$ cat src/rtl/apple1_pkg.sv
// Shared types and constants for the Apple-1 program loader slice.
package apple1_pkg;

    typedef enum logic [2:0] {
        IDLE   = 3'd0,
        HDR_LO = 3'd1,
        HDR_HI = 3'd2,
        DATA   = 3'd3,
        FINISH = 3'd4,
        ERR    = 3'd5
    } prg_state_t;

    // 6502 reset vector location, served by the top level after a CPU restart.
    localparam logic [15:0] RESET_VEC_LO = 16'hFFFC;
    localparam logic [15:0] RESET_VEC_HI = 16'hFFFD;

    // True when a payload address falls inside writable RAM.
    function automatic logic addr_writable(input logic [15:0] addr, input logic [15:0] top);
        return (addr <= top);
    endfunction

endpackage

$ cat src/rtl/prg_autorun.sv
// CPU restart sequencer: holds cpu_rst_req for RST_HOLD cycles after a clean
// load, then offers the load address as the reset vector until acknowledged.
// Only instantiated when PRG_AUTORUN_EN is defined.
module prg_autorun #(
    parameter int RST_HOLD = 16
) (
    input  logic        clk14,
    input  logic        rst_n,
    input  logic        start,
    input  logic        done,
    input  logic        dropped,
    input  logic [15:0] load_start,
    input  logic        vec_ack,
    output logic        cpu_rst_req,
    output logic        vec_valid,
    output logic [15:0] vec_addr
);

    localparam logic [15:0] HOLD_LAST = 16'(RST_HOLD - 1);

    logic [15:0] cnt_r;
    logic        req_r;
    logic        valid_r;
    logic [15:0] addr_r;

    // Reset-hold countdown followed by the vector handshake.
    always_ff @(posedge clk14 or negedge rst_n) begin
        if (!rst_n) begin
            cnt_r   <= 16'd0;
            req_r   <= 1'b0;
            valid_r <= 1'b0;
            addr_r  <= 16'd0;
        end else if (start) begin
            cnt_r   <= 16'd0;
            req_r   <= 1'b0;
            valid_r <= 1'b0;
        end else if (done && !dropped) begin
            cnt_r   <= HOLD_LAST;
            req_r   <= 1'b1;
            valid_r <= 1'b0;
        end else if (req_r) begin
            if (cnt_r == 16'd0) begin
                req_r   <= 1'b0;
                valid_r <= 1'b1;
                addr_r  <= load_start;
            end else begin
                cnt_r <= cnt_r - 16'd1;
            end
        end else if (valid_r && vec_ack) begin
            valid_r <= 1'b0;
        end else begin
            valid_r <= valid_r;
        end
    end

    assign cpu_rst_req = req_r;
    assign vec_valid   = valid_r;
    assign vec_addr    = addr_r;

endmodule

$ cat src/rtl/prg_loader.sv
// Apple-1 ".prg" loader: strips the 2-byte little-endian load address from
// the downloader stream and writes the payload into RAM at load_addr+n.
// Optional CPU autorun is enabled with the PRG_AUTORUN_EN macro.
module prg_loader
    import apple1_pkg::*;
#(
    parameter logic [7:0]  PRG_INDEX = 8'd1,
    parameter logic [15:0] RAM_TOP   = 16'h1FFF
`ifdef PRG_AUTORUN_EN
    ,
    parameter int          RST_HOLD  = 16
`endif
) (
    input  logic        clk14,
    input  logic        rst_n,
    input  logic        dl_active,
    input  logic [7:0]  dl_index,
    input  logic        dl_wr,
    input  logic [7:0]  dl_data,
    output logic [15:0] mem_addr,
    output logic [7:0]  mem_din,
    output logic        mem_wr,
    output logic        busy,
    output logic        done,
    output logic        error,
    output logic        dropped,
    output logic [15:0] load_start,
    output logic [15:0] load_end
`ifdef PRG_AUTORUN_EN
    ,
    output logic        cpu_rst_req,
    output logic        vec_valid,
    output logic [15:0] vec_addr,
    input  logic        vec_ack
`endif
);

    prg_state_t  state_r, state_nxt;
    logic        active_q_r;
    logic        accept_s;
    logic        take_s;

    logic [7:0]  hdr_lo_r, hdr_lo_nxt;
    logic [15:0] ptr_r, ptr_nxt;
    logic [15:0] mem_addr_r, mem_addr_nxt;
    logic [7:0]  mem_din_r, mem_din_nxt;
    logic        mem_wr_r, mem_wr_nxt;
    logic        busy_r, busy_nxt;
    logic        done_r, done_nxt;
    logic        error_r, error_nxt;
    logic        dropped_r, dropped_nxt;
    logic [15:0] load_start_r, load_start_nxt;
    logic [15:0] load_end_r, load_end_nxt;

    // A transfer starts on the rising edge of dl_active with our menu index.
    assign accept_s = dl_active && !active_q_r && (dl_index == PRG_INDEX) && (state_r == IDLE);
    // Strobes count while active, including the cycle in which dl_active falls.
    assign take_s   = dl_wr && (dl_active || active_q_r);

    // State register and dl_active edge history.
    always_ff @(posedge clk14 or negedge rst_n) begin
        if (!rst_n) begin
            state_r    <= IDLE;
            active_q_r <= 1'b0;
        end else begin
            state_r    <= state_nxt;
            active_q_r <= dl_active;
        end
    end

    // Next-state logic; a byte arriving with the fall is consumed before the exit.
    always_comb begin
        state_nxt = state_r;
        case (state_r)
            IDLE: begin
                if (accept_s) state_nxt = HDR_LO;
                else          state_nxt = IDLE;
            end
            HDR_LO: begin
                if (!dl_active)  state_nxt = ERR;
                else if (take_s) state_nxt = HDR_HI;
                else             state_nxt = HDR_LO;
            end
            HDR_HI: begin
                if (!dl_active)  state_nxt = take_s ? FINISH : ERR;
                else if (take_s) state_nxt = DATA;
                else             state_nxt = HDR_HI;
            end
            DATA: begin
                if (!dl_active) state_nxt = FINISH;
                else            state_nxt = DATA;
            end
            FINISH:  state_nxt = IDLE;
            ERR:     state_nxt = IDLE;
            default: state_nxt = IDLE;
        endcase
    end

    // Datapath / output next values for the current state.
    always_comb begin
        hdr_lo_nxt     = hdr_lo_r;
        ptr_nxt        = ptr_r;
        mem_addr_nxt   = mem_addr_r;
        mem_din_nxt    = mem_din_r;
        mem_wr_nxt     = 1'b0;
        busy_nxt       = busy_r;
        done_nxt       = 1'b0;
        error_nxt      = error_r;
        dropped_nxt    = dropped_r;
        load_start_nxt = load_start_r;
        load_end_nxt   = load_end_r;
        case (state_r)
            IDLE: begin
                if (accept_s) begin
                    error_nxt   = 1'b0;
                    dropped_nxt = 1'b0;
                end else begin
                    error_nxt   = error_r;
                    dropped_nxt = dropped_r;
                end
            end
            HDR_LO: begin
                if (take_s) begin
                    hdr_lo_nxt = dl_data;
                    busy_nxt   = 1'b1;
                end else begin
                    hdr_lo_nxt = hdr_lo_r;
                end
            end
            HDR_HI: begin
                if (take_s) begin
                    load_start_nxt = {dl_data, hdr_lo_r};
                    ptr_nxt        = {dl_data, hdr_lo_r};
                end else begin
                    ptr_nxt = ptr_r;
                end
            end
            DATA: begin
                if (take_s) begin
                    mem_addr_nxt = ptr_r;
                    mem_din_nxt  = dl_data;
                    mem_wr_nxt   = addr_writable(ptr_r, RAM_TOP);
                    dropped_nxt  = dropped_r || !addr_writable(ptr_r, RAM_TOP);
                    ptr_nxt      = ptr_r + 16'd1;
                end else begin
                    ptr_nxt = ptr_r;
                end
            end
            FINISH: begin
                load_end_nxt = ptr_r - 16'd1;
                done_nxt     = 1'b1;
                busy_nxt     = 1'b0;
            end
            ERR: begin
                error_nxt = 1'b1;
                busy_nxt  = 1'b0;
            end
            default: begin
                busy_nxt = 1'b0;
            end
        endcase
    end

    // Registered datapath and outputs.
    always_ff @(posedge clk14 or negedge rst_n) begin
        if (!rst_n) begin
            hdr_lo_r     <= 8'd0;
            ptr_r        <= 16'd0;
            mem_addr_r   <= 16'd0;
            mem_din_r    <= 8'd0;
            mem_wr_r     <= 1'b0;
            busy_r       <= 1'b0;
            done_r       <= 1'b0;
            error_r      <= 1'b0;
            dropped_r    <= 1'b0;
            load_start_r <= 16'd0;
            load_end_r   <= 16'd0;
        end else begin
            hdr_lo_r     <= hdr_lo_nxt;
            ptr_r        <= ptr_nxt;
            mem_addr_r   <= mem_addr_nxt;
            mem_din_r    <= mem_din_nxt;
            mem_wr_r     <= mem_wr_nxt;
            busy_r       <= busy_nxt;
            done_r       <= done_nxt;
            error_r      <= error_nxt;
            dropped_r    <= dropped_nxt;
            load_start_r <= load_start_nxt;
            load_end_r   <= load_end_nxt;
        end
    end

    assign mem_addr   = mem_addr_r;
    assign mem_din    = mem_din_r;
    assign mem_wr     = mem_wr_r;
    assign busy       = busy_r;
    assign done       = done_r;
    assign error      = error_r;
    assign dropped    = dropped_r;
    assign load_start = load_start_r;
    assign load_end   = load_end_r;

`ifdef PRG_AUTORUN_EN
    prg_autorun #(
        .RST_HOLD (RST_HOLD)
    ) u_autorun (
        .clk14       (clk14),
        .rst_n       (rst_n),
        .start       (accept_s),
        .done        (done_r),
        .dropped     (dropped_r),
        .load_start  (load_start_r),
        .vec_ack     (vec_ack),
        .cpu_rst_req (cpu_rst_req),
        .vec_valid   (vec_valid),
        .vec_addr    (vec_addr)
    );
`endif

endmodule

$ cat config.mk
export PLATFORM = asap7
export DESIGN_NAME = prg_loader
export DESIGN_NICKNAME = d
export VERILOG_FILES = /design/src/rtl/apple1_pkg.sv /design/src/rtl/prg_autorun.sv /design/src/rtl/prg_loader.sv
export SDC_FILE = /design/constraint.sdc
export NUM_CORES = 1
export LEC_CHECK = 0
export ABC_AREA = 1
export ABC_CLOCK_PERIOD_IN_PS = 200
export BUFFER_PORTS_ARGS = -buffer_cell BUFx2_ASAP7_75t_R
export CAP_MARGIN = 30
export CELL_PAD_IN_SITES_DETAIL_PLACEMENT = 1
export CELL_PAD_IN_SITES_GLOBAL_PLACEMENT = 1
export CORE_UTILIZATION = 42
export CORNER = BC
export DETAILED_ROUTE_END_ITERATION = 8
export PLACE_DENSITY = 0.8
export RECOVER_POWER = 50
export SLEW_MARGIN = 15
export SYNTH_ARGS = -nofsm -noshare
export SYNTH_HDL_FRONTEND = slang
export SYNTH_SLANG_ARGS = --single-unit
$ cat constraint.sdc
# times in ps, capacitances in fF
create_clock -name clk14 -period 200 [get_ports clk14]
set_clock_uncertainty 15 [all_clocks]
set_input_delay 10 -clock clk14 [delete_from_list [all_inputs] [get_ports clk14]]
set_output_delay 10 -clock clk14 [all_outputs]
set_load 1 [all_outputs]
$ cat asap7_excerpts/config.mk
# From asap7/config.mk (excerpt)
# A value set with ?= is a default, which the design's own settings replace.
export DONT_USE_CELLS          = *x1p*_ASAP7* *xp*_ASAP7*
export DONT_USE_CELLS          += SDF* ICG*
export MIN_ROUTING_LAYER       ?= M2
export MIN_CLK_ROUTING_LAYER   ?= M4
export MAX_ROUTING_LAYER       ?= M7
$ cat asap7_excerpts/tech.lef
# From asap7/lef/asap7_tech_1x_201209.lef (excerpt)
LAYER M2
  TYPE ROUTING ;
  DIRECTION HORIZONTAL ;
  WIDTH 0.018 ;
  PITCH 0.045 0.036 ;
END M2
LAYER M3
  TYPE ROUTING ;
  DIRECTION VERTICAL ;
  PITCH 0.036 ;
  WIDTH 0.018 ;
END M3
LAYER M4
  TYPE ROUTING ;
  DIRECTION HORIZONTAL ;
  PITCH 0.048 ;
  WIDTH 0.024 ;
END M4
LAYER M5
  TYPE ROUTING ;
  DIRECTION VERTICAL ;
  PITCH 0.048 ;
  WIDTH 0.024 ;
END M5
LAYER M6
  TYPE ROUTING ;
  DIRECTION HORIZONTAL ;
  PITCH 0.064 ;
  WIDTH 0.032 ;
END M6
LAYER M7
  TYPE ROUTING ;
  DIRECTION VERTICAL ;
  PITCH 0.064 ;
  WIDTH 0.032 ;
  TYPE ROUTING ;
  DIRECTION VERTICAL ;
END M7
# From asap7/lef/asap7sc7p5t_28_R_1x_220121a.lef (excerpt)
SITE asap7sc7p5t
  CLASS CORE ;
  SIZE 0.054 BY 0.270 ;
END asap7sc7p5t
$ cat asap7_excerpts/setRC.tcl
# From asap7/setRC.tcl (excerpt)
# Resistance in kohm and capacitance in fF, per um of wire. Final timing uses extracted values instead.
set_layer_rc -layer M2 -resistance 4.62311E-02 -capacitance 1.84542E-01
set_layer_rc -layer M3 -resistance 3.63251E-02 -capacitance 1.53955E-01
set_layer_rc -layer M4 -resistance 2.03083E-02 -capacitance 1.89434E-01
set_layer_rc -layer M5 -resistance 1.93005E-02 -capacitance 1.71593E-01
set_layer_rc -layer M6 -resistance 1.18619E-02 -capacitance 1.76146E-01
set_layer_rc -layer M7 -resistance 1.25311E-02 -capacitance 1.47030E-01
set_wire_rc -signal -resistance 3.23151E-02 -capacitance 1.73323E-01
set_wire_rc -clock -resistance 5.13971E-02 -capacitance 1.44549E-01
$ cat asap7_excerpts/cells.lib
/* Excerpt of the cell library that the flow read, with its values unchanged. Cells: for some kinds
   of gate, the type with the most total area after synthesis. It also covers part of the worst
   setup path after synthesis. Delay tables are given for some arcs of that path, cut to the rows
   and columns near its slews and loads. Further tables are examples, with their first few index
   points only. All files have the units and conditions of the first. Other cells, attributes and
   tables are omitted. */
/* asap7/lib/NLDM/asap7sc7p5t_AO_RVT_FF_nldm_211120.lib.gz */
library (asap7sc7p5t_AO_RVT_FF_nldm_211120) {
  delay_model : table_lookup;
  capacitive_load_unit (1,ff);
  leakage_power_unit : "1pW";
  time_unit : "1ps";
  voltage_unit : "1V";
  nom_temperature : 0;
  nom_voltage : 0.77;
  operating_conditions (PVT_0P77V_0C) {
    process : 1;
    temperature : 0;
    voltage : 0.77;
  }
  lu_table_template (delay_template_7x7_x1) {
    variable_1 : input_net_transition;
    variable_2 : total_output_net_capacitance;
  }
  power_lut_template (power_template_7x7_x1) {
    variable_1 : input_transition_time;
    variable_2 : total_output_net_capacitance;
  }
  cell (AO21x1_ASAP7_75t_R) {
    area : 0.08748;
    leakage_power () {
      value : 82.0151;
    }
    pin (Y) {
      direction : output;
      function : "(A1 * A2) + (B)";
      internal_power () {
        related_pin : "B";
        when : "(!A1 * !A2)";
        rise_power (power_template_7x7_x1) {
          index_1 ("5, 10");
          index_2 ("0.72, 1.44");
          values ( \
            "0.124563, 0.130423", \
            "0.118582, 0.123404" \
          );
        }
      }
    }
    pin (A1) {
      direction : input;
      capacitance : 0.620008;
    }
    pin (A2) {
      direction : input;
      capacitance : 0.634173;
    }
    pin (B) {
      direction : input;
      capacitance : 0.634463;
    }
  }
  cell (AO21x2_ASAP7_75t_R) {
    area : 0.10206;
    pin (Y) {
      direction : output;
      function : "(A1 * A2) + (B)";
      timing () {
        related_pin : "A1";
        timing_sense : positive_unate;
        timing_type : combinational;
        cell_rise (delay_template_7x7_x1) {
          index_1 ("5, 10");
          index_2 ("1.44, 2.88");
          values ( \
            "14.9808, 17.5119", \
            "15.9073, 18.4379" \
          );
        }
      }
    }
    pin (A1) {
      direction : input;
      capacitance : 0.619635;
    }
    pin (A2) {
      direction : input;
      capacitance : 0.635558;
    }
    pin (B) {
      direction : input;
      capacitance : 0.635811;
    }
  }
}
/* asap7/lib/NLDM/asap7sc7p5t_SIMPLE_RVT_FF_nldm_211120.lib.gz */
library (asap7sc7p5t_SIMPLE_RVT_FF_nldm_250407) {
  lu_table_template (delay_template_7x7) {
    variable_1 : input_net_transition;
    variable_2 : total_output_net_capacitance;
  }
  cell (NAND2x2_ASAP7_75t_R) {
    area : 0.1458;
    pin (Y) {
      direction : output;
      function : "(!A) + (!B)";
      timing () {
        related_pin : "A";
        timing_sense : negative_unate;
        timing_type : combinational;
        cell_rise (delay_template_7x7) {
          index_1 ("10, 20");
          index_2 ("5.76, 11.52, 23.04, 46.08");
          values ( \
            "15.3199, 23.0438, 38.3531, 68.8662", \
            "18.7669, 26.515, 41.8539, 72.3806" \
          );
        }
      }
      timing () {
        related_pin : "B";
        timing_sense : negative_unate;
        timing_type : combinational;
        cell_rise (delay_template_7x7) {
          index_1 ("20, 40, 80");
          index_2 ("2.88, 5.76");
          values ( \
            "12.9648, 17.418", \
            "17.103, 22.9483", \
            "23.1983, 30.8732" \
          );
        }
      }
    }
    pin (A) {
      direction : input;
      capacitance : 2.09909;
    }
    pin (B) {
      direction : input;
      capacitance : 2.22176;
    }
  }
  cell (NOR2x1_ASAP7_75t_R) {
    area : 0.08748;
    cell_leakage_power : 45.8729;
    leakage_power () {
      value : 45.8729;
    }
    pin (Y) {
      direction : output;
      function : "(!A * !B)";
    }
    pin (A) {
      direction : input;
      capacitance : 1.08944;
    }
    pin (B) {
      direction : input;
      capacitance : 1.10419;
    }
  }
  cell (NOR2x2_ASAP7_75t_R) {
    area : 0.1458;
    pin (Y) {
      direction : output;
      function : "(!A * !B)";
      timing () {
        related_pin : "A";
        timing_sense : negative_unate;
        timing_type : combinational;
        cell_fall (delay_template_7x7) {
          index_1 ("20, 40, 80");
          index_2 ("2.88, 5.76, 11.52");
          values ( \
            "13.02, 16.8879, 23.7455", \
            "16.8085, 21.8272, 29.9906", \
            "21.8517, 28.4557, 39.1611" \
          );
        }
      }
    }
    pin (A) {
      direction : input;
      capacitance : 2.10831;
    }
    pin (B) {
      direction : input;
      capacitance : 2.22658;
    }
  }
  cell (XOR2x2_ASAP7_75t_R) {
    area : 0.16038;
    pin (Y) {
      direction : output;
      function : "(A * !B) + (!A * B)";
      timing () {
        related_pin : "A";
        timing_sense : non_unate;
        timing_type : combinational;
        cell_rise (delay_template_7x7) {
          index_1 ("20, 40");
          index_2 ("1.44, 2.88");
          values ( \
            "27.5547, 30.1879", \
            "31.3886, 34.001" \
          );
        }
      }
    }
    pin (A) {
      direction : input;
      capacitance : 0.995826;
    }
    pin (B) {
      direction : input;
      capacitance : 1.08174;
    }
  }
}
/* asap7/lib/NLDM/asap7sc7p5t_SEQ_RVT_FF_nldm_220123.lib */
library (asap7sc7p5t_SEQ_RVT_FF_nldm_220123) {
  lu_table_template (delay_template_7x7) {
    variable_1 : input_net_transition;
    variable_2 : total_output_net_capacitance;
  }
  power_lut_template (passive_power_template_7x1) {
    variable_1 : input_transition_time;
  }
  cell (DFFASRHQNx1_ASAP7_75t_R) {
    area : 0.37908;
    leakage_power () {
      value : 190.671;
    }
    pin (QN) {
      direction : output;
      function : "IQN";
      timing () {
        related_pin : "CLK";
        timing_sense : non_unate;
        timing_type : rising_edge;
        cell_fall (delay_template_7x7) {
          index_1 ("5, 10");
          index_2 ("2.88, 5.76, 11.52");
          values ( \
            "46.7566, 56.3899, 71.9257", \
            "48.2945, 57.9249, 73.4601" \
          );
        }
      }
    }
    pin (CLK) {
      direction : input;
      capacitance : 0.503152;
      internal_power () {
        when : "(!D * !RESETN * !SETN * !QN)";
        rise_power (passive_power_template_7x1) {
          index_1 ("5, 10, 20");
          values ( \
            "0.3345, 0.32966, 0.324972" \
          );
        }
      }
    }
    pin (D) {
      direction : input;
      capacitance : 0.623429;
    }
    pin (RESETN) {
      direction : input;
      capacitance : 0.802909;
    }
    pin (SETN) {
      direction : input;
      capacitance : 1.16446;
    }
    ff (IQN,IQNN) {
      clear : "!SETN";
      clocked_on : "CLK";
      next_state : "!D";
      preset : "!RESETN";
    }
  }
}
# Word level (Yosys, flattened, before mapping)
# Index checks and enable logic that the tools add are counted.
# word_totals
regBits	89
latch_bits	0
ramBits	0
rom_bits	0
in_bits	20
out_inout_bits	61
wordCells	67
n_memories	0
# classes
n_addsub	2
multipliers	0
n_div	0
order_cmp	1
n_eq_ne	10
shift	0
n_mux	20
n_bitwise	1
reduce_logical	20
# op_table
op	n
16-bit two-way mux	2
16-bit case mux with 2 select lines	1
16-bit by 1-bit adder with 16-bit output (second input constant)	1
16-bit by 13-bit less-or-equal comparator with 1-bit output (second input constant)	1
16-bit by 1-bit subtractor with 16-bit output (second input constant)	1
3-bit case mux with 4 select lines	1
2-bit AND reduction	5
1-bit two-way mux	9
3-bit two-way mux	3
8-bit by 1-bit == test with 1-bit output (second input constant)	1
2-bit inequality test (second input constant)	4
3-bit by 2-bit == test with 1-bit output (second input constant)	2
3-bit == test (second input constant)	2
1-bit case mux with 2 select lines	3
3-bit AND reduction	2
2-bit nonzero test	3
1-bit logical AND	4
3-bit by 1-bit == test with 1-bit output (second input constant)	1
3-bit logical NOT	1
3-bit OR reduction	1
1-bit logical NOT	2
1-bit logical OR	2
2-bit two-way mux	1
1-bit inverter	1

# Depth between registers and ports, before layout
# logic_depth
depth_word	6
ltp_mapped	9

# Worst setup path before layout
# No wires, ideal clock.
# synth_timing
path_kind	reg2reg
start	register ptr_r[0]
end	register load_end_r[12] (netlist: load_end[12])
t_arrival_ps	173.2
required_time_ps	170.3
slack_ps	-2.9
stages_incl_launch_ff	7
n_path_buf	0
period_less_slack_ps	202.9
cell_sequence	DFFASRHQNx1 > NAND2x2 > NOR2x2 > NAND2x2 > NOR3x2 > XOR2x2 > AO21x2
# synth_between
elab_chain_len	1
# synth_rtl
element	line	rtl
start: declaration	prg_loader.sv:44	logic [15:0] ptr_r, ptr_nxt;
start signal: assignment	prg_loader.sv:180	ptr_r <= ptr_nxt;
16-bit by 1-bit subtractor with 16-bit output	prg_loader.sv:150	load_end_nxt = ptr_r - 16'd1;
end signal: assignment	prg_loader.sv:189	load_end_r <= load_end_nxt;
end: declaration	prg_loader.sv:53	logic [15:0] load_end_r, load_end_nxt;
# No other way between the ends.
# A chain may end at the register's enable or synchronous reset.

# Worst setup path in the final report
# layout_timing
start	register ptr_r[0]
end	register ptr_r[9]
# layout_between
elab_chain_len	3
# layout_rtl
element	line	rtl
16-bit by 1-bit adder with 16-bit output	prg_loader.sv:144	ptr_nxt = ptr_r + 16'd1;
16-bit two-way mux	prg_loader.sv:139	if (take_s) begin
16-bit case mux with 2 select lines	prg_loader.sv:112	case (state_r)
# No other way between the ends. The select of a mux whose other input is x is not followed.

# The excerpt's cells in the synthesized netlist
# synth_cells_by_type
cell_type	n	total_area_um2
DFFASRHQNx1	89	33.738
AO21x1	62	5.424
NOR2x1	47	4.112
XOR2x2	8	1.283
NAND2x2	4	0.583
NOR2x2	4	0.583
AO21x2	2	0.204
other types (28)	283	23.751
all cells	499	69.678

# Cell delays on the worst setup path before layout
# No wires, ideal clock.
# synth_path_start
path_kind	reg2reg
launch_clk_at_ps	0.0
# synth_arcs
cell_type	arc	edge_in_out	input_transition_ps	fanout	load_cap_fF	arc_delay_ps	out_arrival_ps
DFFASRHQNx1	CLK to QN	rise to fall	0.0	5	5.75	54.8	54.8
NAND2x2	B to Y	fall to rise	40.4	3	3.64	18.7	73.5
NOR2x2	A to Y	rise to fall	22.6	4	4.81	16.2	89.7
NAND2x2	A to Y	fall to rise	19.2	7	12.82	28.0	117.7
NOR3x2	A to Y	rise to fall	44.5	2	2.42	15.6	133.3
XOR2x2	A to Y	fall to rise	20.0	1	0.62	26.1	159.3
AO21x2	A1 to Y	rise to rise	7.0	1	0.62	13.9	173.2
# synth_capture
t_arrival_ps	173.2
required_time_ps	170.3
slack_ps	-2.9

==> run metrics <==
status=complete, no violations; CTS Buffer Depth=2; initial DRC count=123; htree depth=3; Die Y=~15 microns; crit end category=flop; dpl hpwl=around 1200 microns; Post-Syn Area=between 60 and 70 sq um; Clock Sinks=89; Reg area=33.7 sq um; Routed WL=between 1500 and 2000 microns; GR Overflow Total=0; highest routed layer=M5; multi-input logic area=approximately 30 sq um; Root Buffer=BUFx4; min cycle time layout=198 ps; core area=~160 sq um; CP arrival=approximately 220 ps; maximum VDD drop=approximately 0.0068 V; post-synth top area share=between 40% and 50%; CTS buffer count=9; DRT M2 WL=~620 microns; Leak=roughly 45 nW; fmax=5060 MHz; clk slew on worst S/H paths=between 20 and 25 ps; DRC=0; Crit path largest cell delay=around 55 ps; internal power=between 1.5 and 2 mW; Placer Congestion=between 0.5 and 0.6; combinational share of power=approximately 48%; PortBufs=80; via count=between 5000 and 6000; routed vias/inst=6.06; Slew Limit Fails=0; Final period util=a little over nine tenths; total power per unit cell area=33400 mW/mm^2; largest cells by area after synthesis=DFFASRHQNx1 (48%), AO21x1 (7.8%), NOR2x1 (5.9%), INVx1 (5.6%), AND3x1 (5.0%); worst hold slack=a little over 2 ps; Worst setup SP type=flop; global-route wire length before repair=about 2600 microns; synth cell count leaders=INVx1 (90), DFFASRHQNx1 (89), AO21x1 (62); worst skew pair latency=49 ps; Reg power frac=39.0%; layout cell share with drive strength beyond 1=between 30% and 40%; Worst Setup SP=ptr_r[0]$_DFFE_PN0P_; switching power=about 1.2 mW; most common cell in the netlist=INVx1; max cap viols=0; CP cell instances=BUFx3, NOR2x2, NAND2x2, NOR2x2, NAND2x2, NAND2x1, AOI21x1, OAI21x1; Final Hold Fails=0; M3 WL=855 microns; I/O pins=81; row count=47; Yosys cell types=35; Placed Area=about 83 sq um; fraction of registers with async set/reset=100%; M4 Wirelength=roughly 120 microns; Ys Warns=1; Final Power=3.01 mW; reg-to-reg startpoint=ptr_r[0]$_DFFE_PN0P_; Initial Util=between 40% and 50%; Crit Path Class=flop to flop; CTS tree=built; die area=about 220 sq um; Top FF cell, synth=DFFASRHQNx1; First-pass DRT Iterations=3; Layout Nets=a little under 800; Gate Count Post-Synth=between 400 and 500; vias in the first global route=5227; relative slew slack=about two thirds; post-synth top area cell=DFFASRHQNx1; die width=about 15 microns; GRT Total Usage=a little under a tenth; Seq/Total Area, Yosys=between 40 and 50%; mean routed wirelength per cell=approximately 1.9 microns; setup violators final=0; CP max-delay cell=DFFASRHQNx1; Mean Syn Cell Area=between 0.1 and 0.15 sq um; synthesis-to-finish area growth=29.1%; Hold WC Path Type=input pin to flop; Fill cells=1233; worst slew pin tran=between 100 and 150 ps; Worst Path Required=about 220 ps; crit path max fanout=6; unrepaired setup endpoints after global routing=true; register bit total from synthesis=89; proportion of power drawn by the clock network=between 10% and 20%; remaining antenna violation count=0; min-delay src=dl_index[5]; Antenna diodes=0; Design Area, Final=around 90 sq um; sw frac=between 30% and 40%; largest net degree at the start of global routing=33
## sequential cells by signal, summed over array words and instances, names as in the netlist
signal      count
hdr_lo_r        8
active_q_r      1
mem_addr       16
mem_wr          1
busy            1
error           1
load_end       16
mem_din         8
done            1
state_r         3
dropped         1
ptr_r          16
load_start     16
## metal layers
metal | GRT usage, % | vias up
M7 | 0 | -
M6 | 0 | 0
M5 | 2.90 | 0
M4 | 2.26 | 54
M3 | 19.7 | 250
M2 | 19.7 | 2859
M1 | - | 1996
## cells by family (layout without fill, tap and decap cells)
logic type      Yosys count  count (layout)  synth area share, %
compound gates          121             121                 17.8
simple gates            164             164                 23.0
other cells               1              89               0.0628
flops                    89              89                 48.4
buf+inv                 116             287                 8.89
xor+xnor                  8               8                 1.84
## cell type report
class | instances | share of cell area, %
Tap cell | 94 | 3.05
Sequential cell | 89 | 37.5
Multi-Input combinational cell | 293 | 33.3
Tie cell | 89 | 4.33
Inverter | 95 | 4.73
Clock inverter | 4 | 0.357
Clock buffer | 12 | 1.44
Timing Repair Buffer | 176 | 15.3
## cells in the final DEF (no fill, tap or decap), drive strengths merged
master / netlist / routed
DFFASRHQN: 89 / 89
NOR3: 4 / 4
AO21: 64 / 64
OR2: 4 / 4
INV: 95 / 99
OR3: 1 / 1
OA22: 3 / 3
OA21: 13 / 13
AOI21: 14 / 14
OAI21: 17 / 17
OR4: 3 / 3
AO22: 2 / 2
NAND3: 6 / 6
OA211: 1 / 1
XOR2: 8 / 8
BUF: 21 / 188
NOR2: 51 / 51
AND3: 41 / 41
AND2: 13 / 13
AOI22: 2 / 2
NAND2: 39 / 39
AND4: 2 / 2
OAI22: 5 / 5
TIEHI: 1 / 89
## critical path: cells and delay by family (launching register included)
kind / cells / cell delay (ps)
AOI/OAI and AO/OA: 2 / 19
and+or+nand+nor: 5 / 72
DFF: 1 / 55
buffers and inverters: 1 / 21
## path summary, 6_finish.rpt
path	end	cells after the start	slack, ps
worst min-delay path	dropped$_DFFE_PN0P_	6	2
min in group asynchronous	load_end[14]$_DFFE_PN0P_	5	3
worst min register to register	load_end[3]$_DFFE_PN0P_	1	24
worst max-delay path	ptr_r[9]$_DFFE_PN0P_	8	2
worst max register to register	ptr_r[9]$_DFFE_PN0P_	8	2
max in group asynchronous	mem_addr[5]$_DFFE_PN0P_	6	117
## power by group through the flow
stage / Clock (mW) / Combinational, mW / Sequential (mW)
after detailed placement: 0 / 1.33 / 1.20
after global placement: 0 / 1.32 / 1.19
after floorplan: 0 / 0.952 / 1.17
after CTS: 0.405 / 1.39 / 1.18
final: 0.401 / 1.43 / 1.17
after global routing: 0.424 / 1.51 / 1.19
## timing repair
| action | 4_1_cts | 5_1_grt |
|---|---|---|
| gates cloned | 0 | 1 |
| hold endpoints to repair | 74 | 0 |
| gates resized for setup | 0 | 6 |
| setup endpoints to repair | 3 | 37 |
| hold buffers | 53 | 0 |
| pin swaps | 0 | 1 |
| setup buffers | 1 | 9 |
## through the flow
step | setup TNS, ps | setup slack [ps] | std cells | utilization (%)
2_1_floorplan | -3.59 | -1.99 | 587 | -
3_3_place_gp | 0 | 4.08 | 772 | 51.2
3_5_place_dp | 0 | 2.16 | 772 | 51.2
4_1_cts | 0 | 0.0311 | 842 | 54.6
5_1_grt | -16.3 | -3.72 | 852 | 55.2
6_report | 0 | 2.24 | 852 | 55.2
Note: power is estimated with default switching activity, not from simulation.
